==> config.mk <==
export PLATFORM = ihp-sg13g2
export DESIGN_NAME = rice_encoder
export DESIGN_NICKNAME = d
export VERILOG_FILES = /design/src/rtl/rice_pkg.sv /design/src/rtl/rice_fold.sv /design/src/rtl/rice_encoder.sv
export SDC_FILE = /design/constraint.sdc
export NUM_CORES = 1
export LEC_CHECK = 0
export BUFFER_PORTS_ARGS = -buffer_cell sg13g2_buf_2
export CORE_MARGIN = 20
export CORE_UTILIZATION = 35
export DETAILED_ROUTE_END_ITERATION = 8
export PLACE_DENSITY = 0.56
export SETUP_SLACK_MARGIN = 0.05
export SYNTH_ARGS = -nofsm -noshare
export SYNTH_HDL_FRONTEND = slang
export SYNTH_SLANG_ARGS = --single-unit
==> constraint.sdc <==
create_clock -name iClock -period 1.75 [get_ports iClock]
set_input_delay 0.0875 -clock iClock [delete_from_list [all_inputs] [get_ports iClock]]
set_output_delay 0.0875 -clock iClock [all_outputs]
set_load 0.1 [all_outputs]
==> src/rtl/rice_pkg.sv <==
// Shared definitions for the Rice encoder and its matching decoder.
package rice_pkg;
  localparam int DATA_W  = 16;
  localparam int PARAM_W = 4;

  typedef enum logic [1:0] {
    IDLE  = 2'd0,
    UNARY = 2'd1,
    STOP  = 2'd2,
    REM   = 2'd3
  } rice_state_t;
endpackage

==> src/rtl/rice_fold.sv <==
// Zig-zag fold of a signed residual followed by the Rice quotient/remainder split.
module rice_fold #(
  parameter int DATA_W  = rice_pkg::DATA_W,
  parameter int PARAM_W = rice_pkg::PARAM_W
) (
  input  logic signed [DATA_W-1:0]  x_i,
  input  logic        [PARAM_W-1:0] k_i,
  output logic        [DATA_W-1:0]  q_o,
  output logic        [DATA_W-1:0]  r_o
);
  logic [DATA_W-1:0] u;
  logic [DATA_W-1:0] mask;

  // -2x-1 equals ~(2x), so a sign-controlled inversion of 2x covers both halves
  assign u    = {x_i[DATA_W-2:0], 1'b0} ^ {DATA_W{x_i[DATA_W-1]}};
  assign mask = ~({DATA_W{1'b1}} << k_i);
  assign q_o  = u >> k_i;
  assign r_o  = u & mask;
endmodule

==> src/rtl/rice_encoder.sv <==
// Serial Rice encoder: q zeros, a stop 1, then k remainder bits MSB first.
module rice_encoder #(
  parameter int DATA_W  = rice_pkg::DATA_W,
  parameter int PARAM_W = rice_pkg::PARAM_W
) (
  input  logic                      iClock,
  input  logic                      iReset,
  input  logic                      iEnable,
  input  logic                      iValid,
  input  logic signed [DATA_W-1:0]  iData,
  input  logic        [PARAM_W-1:0] iRiceParam,
  output logic                      oReady,
  output logic                      oBit,
  output logic                      oBitValid,
  output logic                      oDone
);
  import rice_pkg::*;

  rice_state_t        state_q;
  logic [DATA_W-1:0]  cnt_q;
  logic [DATA_W-1:0]  r_q;
  logic [PARAM_W-1:0] k_q;
  logic [PARAM_W-1:0] idx_q;
  logic               bit_q;
  logic               last_q;

  logic [DATA_W-1:0]  fold_q;
  logic [DATA_W-1:0]  fold_r;
  logic [PARAM_W-1:0] k_dec;
  logic [PARAM_W-1:0] idx_dec;
  logic               advance;

  rice_fold #(
    .DATA_W (DATA_W),
    .PARAM_W(PARAM_W)
  ) u_fold (
    .x_i(iData),
    .k_i(iRiceParam),
    .q_o(fold_q),
    .r_o(fold_r)
  );

  assign k_dec     = k_q - 1'b1;
  assign idx_dec   = idx_q - 1'b1;
  assign oReady    = (state_q == IDLE);
  assign advance   = (state_q != IDLE) && iEnable;
  assign oBitValid = advance;
  assign oBit      = bit_q;
  assign oDone     = advance && last_q;

  // Codeword sequencer; bit_q/last_q always describe the bit of the current state
  always_ff @(posedge iClock or posedge iReset) begin
    if (iReset) begin
      state_q <= IDLE;
      cnt_q   <= '0;
      r_q     <= '0;
      k_q     <= '0;
      idx_q   <= '0;
      bit_q   <= 1'b0;
      last_q  <= 1'b0;
    end else if (state_q == IDLE) begin
      if (iValid) begin
        r_q   <= fold_r;
        k_q   <= iRiceParam;
        cnt_q <= fold_q;
        if (|fold_q) begin
          state_q <= UNARY;
          bit_q   <= 1'b0;
          last_q  <= 1'b0;
        end else begin
          state_q <= STOP;
          bit_q   <= 1'b1;
          last_q  <= (iRiceParam == '0);
        end
      end
    end else if (advance) begin
      case (state_q)
        UNARY: begin
          cnt_q <= cnt_q - 1'b1;
          if (cnt_q == DATA_W'(1)) begin
            state_q <= STOP;
            bit_q   <= 1'b1;
            last_q  <= (k_q == '0);
          end else begin
            bit_q  <= 1'b0;
            last_q <= 1'b0;
          end
        end
        STOP: begin
          if (k_q != '0) begin
            state_q <= REM;
            idx_q   <= k_dec;
            bit_q   <= r_q[k_dec];
            last_q  <= (k_q == PARAM_W'(1));
          end else begin
            state_q <= IDLE;
            bit_q   <= 1'b0;
            last_q  <= 1'b0;
          end
        end
        REM: begin
          if (idx_q == '0) begin
            state_q <= IDLE;
            bit_q   <= 1'b0;
            last_q  <= 1'b0;
          end else begin
            idx_q  <= idx_dec;
            bit_q  <= r_q[idx_dec];
            last_q <= (idx_q == PARAM_W'(1));
          end
        end
        default: begin
          state_q <= IDLE;
          bit_q   <= 1'b0;
          last_q  <= 1'b0;
        end
      endcase
    end
  end
endmodule

==> impl_results.md, run 1 <==
* Outcome: complete, no violations
* Largest net degree at the start of global routing at 9
* Die area at 32,700 sq um
* Synth unique cells at 33
* Starting Density at 0.363
* DR iter-0 viols at 169
* Gr usage total at 0.0601
* CP max FO at 6
* Detailed-router iteration count before antenna repair at 4
* Setup-failing EPs final at 0
* Crit path launch: cnt_q[3]
* Buffer and inverter count on the worst path at 0
* Layout cell share with drive strength beyond 1 at 0.0939
* # rows at 36
* Tap Cells at 0
* First-pass GRT wire length at 23,500 um
* Nets@finish at 543
* CP cell instances: nor4_1, nand2_2, nor4_2, and2_1, nand3_1, o21ai_1, a221oi_1
* Synth Net Count at 494
* Min-delay src: iEnable
* Crit path max-delay family: simple AND/OR/NAND/NOR gates
* Crit path DAT at 1.54 ns
* Commonest non-fill, non-tap cells in the layout: o21ai_1, buf_1, dfrbpq_1
* RSZ-0062 raised after global routing: false
* Seq cells post-synth at 43
* Startpoint types: flip-flop
* Residual DRC count at 0
* Antenna diodes at 0
* Max-fanout violation count at 0
* WL per Instance at 28.0 um
* Synth warn at 1
* Vias in the first global route at 3,699
* CTS tree: built
* Core area at 19,100 sq um
* Syn Area/Cell at 14.8 sq um
* Power Dens Cells at 567 nW/um^2
* CTS max path bufs at 2
* Max_slew headroom at 0.835
* Die Span Y at 181 um
* Num CTS Buffers at 9
* Crit end category: flip-flop
* Setup repair bufs after CTS at 0
* Initial antenna violation count at 0
* Gp weighted congestion at 0.519
* Port bufs at 27
* Synthesized area at 6950 sq um
* Filler Cell Count at 1,233
* Clk_skew at 0.00320 ns
* Worst EP required at 1.78 ns
* Worst-Skew Late Latency at 0.17 ns
* Clock root cell: buf_8
* # H-tree levels at 3
* Max Clk Rate at 664 MHz
* Max cap viols at 0
* Main synth FF type: dfrbpq_1
* Period Utilization, post-route at 0.860
* Synth-to-layout area growth at 7.03%
* DP Wirelength at 11,900 um
* Slowest cell delay on critical path at 0.30 ns
* CTS clk-pin slew, worst paths at 0.03 ns
* Total power draw at 4.22 mW
* Worst slew pin tran at 0.414 ns
* Hold buffers post-CTS at 0
* Critical path type: flip-flop to flip-flop
* Critical path's slowest cell: nor4_1
* Chip Width at 181 um
* Routed Wire Length at 14,600 um
* VDD IR-drop max at 7.66 mV
* Max-slew violations at 0
* Post-layout minimum cycle time at 1.50 ns
* Hold Crit Class: primary input to flip-flop
* ANT nets after route at 0
* Top Ports at 28
* Seq/Total Area, Yosys at 0.303
* Avg Vias per Cell at 6.86
* GRT overflow at 0
* Hold Vio Cnt, Final at 0
* Commonest non-fill, non-tap cell in the layout: o21ai_1
* Post_cts resized at 0
* Vias after detailed routing at 3,582
* Final TNS setup at 0 ns
* Worst R2R Start: cnt_q[3]
* Synth Instances at 470
* Clk sinks at 43
* LEAKAGE at 760 nW
## power by group
group / internal (mW) / switching (mW) / total [mW]
Clock: 0.386 / 0.258 / 0.645
Sequential: 1.85 / 0.246 / 2.10
Combinational: 0.642 / 0.830 / 1.47
Total: 2.88 / 1.33 / 4.22
## stage by stage
stage / std cells / hold WS (ns) / area (sq um) / setup WS (ns) / util
floorplan: 470 / 0.219 / 6950 / 0.247 / -
global placement: 508 / 0.283 / 7190 / 0.0743 / 0.376
detailed placement: 508 / 0.290 / 7190 / 0.102 / 0.376
CTS: 522 / 0.163 / 7430 / 0.249 / 0.388
global route: 522 / 0.173 / 7430 / 0.100 / 0.388
finish: 522 / 0.176 / 7430 / 0.245 / 0.388
## Yosys cell counts (5+ instances only)
library cell / instances / area (sq um)
nand2_1: 29 / 210
nor4_1: 9 / 98.0
buf_1: 24 / 174
nand3_1: 12 / 109
nor2b_1: 6 / 54.4
and3_1: 5 / 63.5
a221oi_1: 10 / 145
nand2b_1: 8 / 72.6
a21o_1: 10 / 127
buf_2: 14 / 127
xor2_1: 9 / 131
inv_1: 23 / 125
nand4_1: 6 / 65.3
dfrbpq_1: 43 / 2110
xnor2_1: 22 / 319
a22oi_1: 18 / 195
o21ai_1: 53 / 481
nor2_1: 32 / 232
a21oi_1: 38 / 345
and2_1: 14 / 127
or2_1: 9 / 81.6
mux2_1: 23 / 417
nor3_1: 20 / 181
mux4_1: 18 / 686
## flip-flops by register name (all words and copies together), names as in the netlist
signal / count
cnt_q: 16
last_q: 1
r_q: 15
idx_q: 4
state_q: 2
oBit: 1
k_q: 4
## final cells by class
class	count	area (sq um)	share of cell area
clock inverters	5	27.2	0.00366
flip-flops and latches	43	2110	0.283
multi-input cells	359	4270	0.574
clock buffers	9	212	0.0286
inverters	24	132	0.0178
repair buffers	82	686	0.0923
## worst reg2reg max path, stage by stage (launching register included)
cell	delay (ns)
dfrbpq_1	0.21
nor4_1	0.30
nand2_2	0.19
nor4_2	0.25
and2_1	0.17
nand3_1	0.10
o21ai_1	0.07
a221oi_1	0.08
## logic make-up after synthesis
family	Yosys count	share of synthesized area
AOI/OAI and AO/OA	129	0.186
DFF	43	0.303
and+or+nand+nor	158	0.205
buffers and inverters	68	0.0820
muxes	41	0.159
xor gates and xnor gates	31	0.0648
## routing by layer
metal | wire length (um) | global-route usage | part of all wire
Metal5 | 0 | 0 | 0
Metal4 | 408 | 0 | 0.028
Metal3 | 7220 | 0.107 | 0.49
Metal2 | 6970 | 0.136 | 0.48
## worst paths after layout
check / endpoint / slack [ns] / depth (start not counted)
worst min register to register: idx_q[3] / 0.30 / 2
worst min-delay path: state_q[1] / 0.18 / 3
worst max-delay path: cnt_q[10] / 0.25 / 7
worst max register to register: cnt_q[10] / 0.25 / 7
min in group asynchronous: r_q[7] / 0.28 / 2
max in group asynchronous: r_q[5] / 1.07 / 4
Note: power is estimated with default switching activity, not from simulation.
==> run 2, diff against run 1 <==
- BUFFER_PORTS_ARGS: -buffer_cell sg13g2_buf_2 -> unset
- CORE_UTILIZATION: 35 -> 33
- DONT_BUFFER_PORTS: unset -> 1
- PLACE_DENSITY: 0.56 -> 0.52
==> run 2 against run 1 <==
  * Clock-buffer cell count is the same
  * Sequential cell count is the same
  * Design area shrank 5.4%
  * Sequential power grew 2%
  * Worst hold slack lost 0.16 ns
  * Register-to-register slack gained 0.02 ns
  * Fmax grew 1.4%
  * Via count shrank 2.6%
  * Sequential share of layout area grew 1.6 points
  * Die area grew 4.7%
  * Core utilization shrank 4.0 points
  * Combinational power shrank 9.5%
  * Critical path type unchanged
==> impl_results.md, run 2 (synthesis gave the netlist of run 1 again) <==
* Metal3 WL at 7160 um
* Vias in the first global route at 3,559
* Final TNS setup at 0 ns
* Critical path type: flip-flop to flip-flop
* CP max FO at 8
* LEAKAGE at 852 nW
* Max-slew violations at 0
* Most frequent cell on the critical path: o21ai_1
* Max reg flops at 16
* Setup ws final at 0.266 ns
* Clk pwr share at 0.159
* Outcome: complete, no violations
* Startpoint types: flip-flop
* Commonest non-fill, non-tap cells in the layout: o21ai_1, dfrbpq_1, a21oi_1
* ANT nets after route at 0
* Slowest cell delay on critical path at 0.35 ns
* Critical path's slowest cell: o21ai_1
* Worst-Skew Late Latency at 0.17 ns
* Setup repair bufs after CTS at 0
* Commonest non-fill, non-tap cell in the layout: o21ai_1
* Int Pwr at 2.85 mW
* Switching pwr at 1.28 mW
* Clock root cell: buf_8
* Dpl ws at 0.245 ns
* Residual DRC count at 0
* Crit path DAT at 1.53 ns
* CP cell instances: or2_1, inv_1, and2_1, o21ai_1, buf_2, a21oi_1, nand2b_1, o21ai_1
* WL Metal2 at 7170 um
* Max cap viols at 0
* GRT overflow at 0
* # H-tree levels at 3
* WL per Instance at 30.6 um
* Detailed-router iteration count before antenna repair at 4
* Die area at 34,300 sq um
* Hold Vio Cnt, Final at 0
* VDD IR-drop max at 16.9 mV
* Total power draw at 4.13 mW
* Chip Width at 185 um
* DP Wirelength at 11,300 um
* Die Span Y at 185 um
* Routed wire length on Metal4 at 216 um
* Core area at 20,200 sq um
* Initial antenna violation count at 0
* Routed Wire Length at 14,600 um
* Worst EP required at 1.79 ns
* Crit path max-delay family: compound AO/OA/AOI/OAI gates
* Synth-to-layout area growth at 1.25%
* Num CTS Buffers at 9
* Top Ports at 28
* Gate power share at 0.322
* DR iter-0 viols at 183
* CTS max path bufs at 2
* CTS clk-pin slew, worst paths at 0.03 ns
* Crit end category: flip-flop
* # rows at 37
* Sw frac at 0.310
* Power Dens Cells at 587 nW/um^2
* Hold Crit Class: primary input to flip-flop
* Max Clk Rate at 674 MHz
* Largest registers: cnt_q (16), r_q (15)
* Clk sinks at 43
* Avg Vias per Cell at 7.33
* Buffer and inverter count on the worst path at 2
* Post-layout minimum cycle time at 1.48 ns
* Worst hold slack at 0.0196 ns
* Max_slew headroom at 0.771
* Final core occ at 0.348
* RSZ-0062 raised after global routing: false
* CTS tree: built
* Port bufs at 0
* Gr usage total at 0.0583
* Vias after detailed routing at 3,489
* Gp weighted congestion at 0.543
* Layout cell share with drive strength beyond 1 at 0.0420
* Clk_skew at 0.00285 ns
* Period Utilization, post-route at 0.848
* Worst slew pin tran at 0.575 ns
* First-pass GRT wire length at 23,100 um
* Seq pwr share at 0.518
* Starting Density at 0.344
* Tap Cells at 0
* Max-fanout violation count at 0
* Setup-failing EPs final at 0
* Nets@finish at 497
* Antenna diodes at 0
* Largest net degree at the start of global routing at 36
* Reg with most FFs: cnt_q
-- run 2: changes by cell type in the layout (fill, tap and decap cells not counted), sizes merged --
cell	change
buf	-46
-- run 2: worst paths after layout --
check                             to     startpoint  slack [ns]  depth (start not counted)
setup reg to reg           cnt_q[14]     state_q[1]        0.27                          8
hold reg to reg            cnt_q[11]      cnt_q[11]        0.30                          2
max in group asynchronous     r_q[1]         iReset        1.06                          3
hold / removal                k_q[1]  iRiceParam[1]        0.02                          2
min in group asynchronous  cnt_q[13]         iReset        0.25                          1
setup / recovery           cnt_q[14]     state_q[1]        0.27                          8
-- run 2: stage by stage --
| step | instance area [sq um] | cells |
|---|---|---|
| 2_1_floorplan | 6950 | 470 |
| 3_3_place_gp | 6780 | 462 |
| 6_report | 7030 | 476 |
| 4_1_cts | 7020 | 476 |
| 3_5_place_dp | 6780 | 462 |
| 5_1_grt | 7030 | 476 |
-- run 2: area by class of cell --
cell class | count | area, sq um
clock inverter | 5 | 27.2
inverter | 24 | 132
sequential | 43 | 2110
timing repair buffer | 36 | 274
fill | 1313 | 13200
multi-input combinational | 359 | 4280
clock buffer | 9 | 212
-- run 2: repair_timing --
item,4_1_cts,5_1_grt
hold buffers,0,0
setup endpoints to repair,0,1
resized for setup,0,1
-- run 2: routing by layer --
layer / track usage / share of wire
Metal2: 0.137 / 0.49
Metal3: 0.0999 / 0.49
Metal4: 0 / 0.015
Metal5: 0 / 0.00082
-- run 2: power groups by stage --
stage / sequential [mW] / clock (mW) / combinational, mW
6_report: 2.14 / 0.657 / 1.33
3_5_place_dp: 2.15 / 0 / 1.32
3_3_place_gp: 2.15 / 0 / 1.32
5_1_grt: 2.18 / 0.704 / 1.48
4_1_cts: 2.14 / 0.667 / 1.33
2_1_floorplan: 2.02 / 0 / 1.19
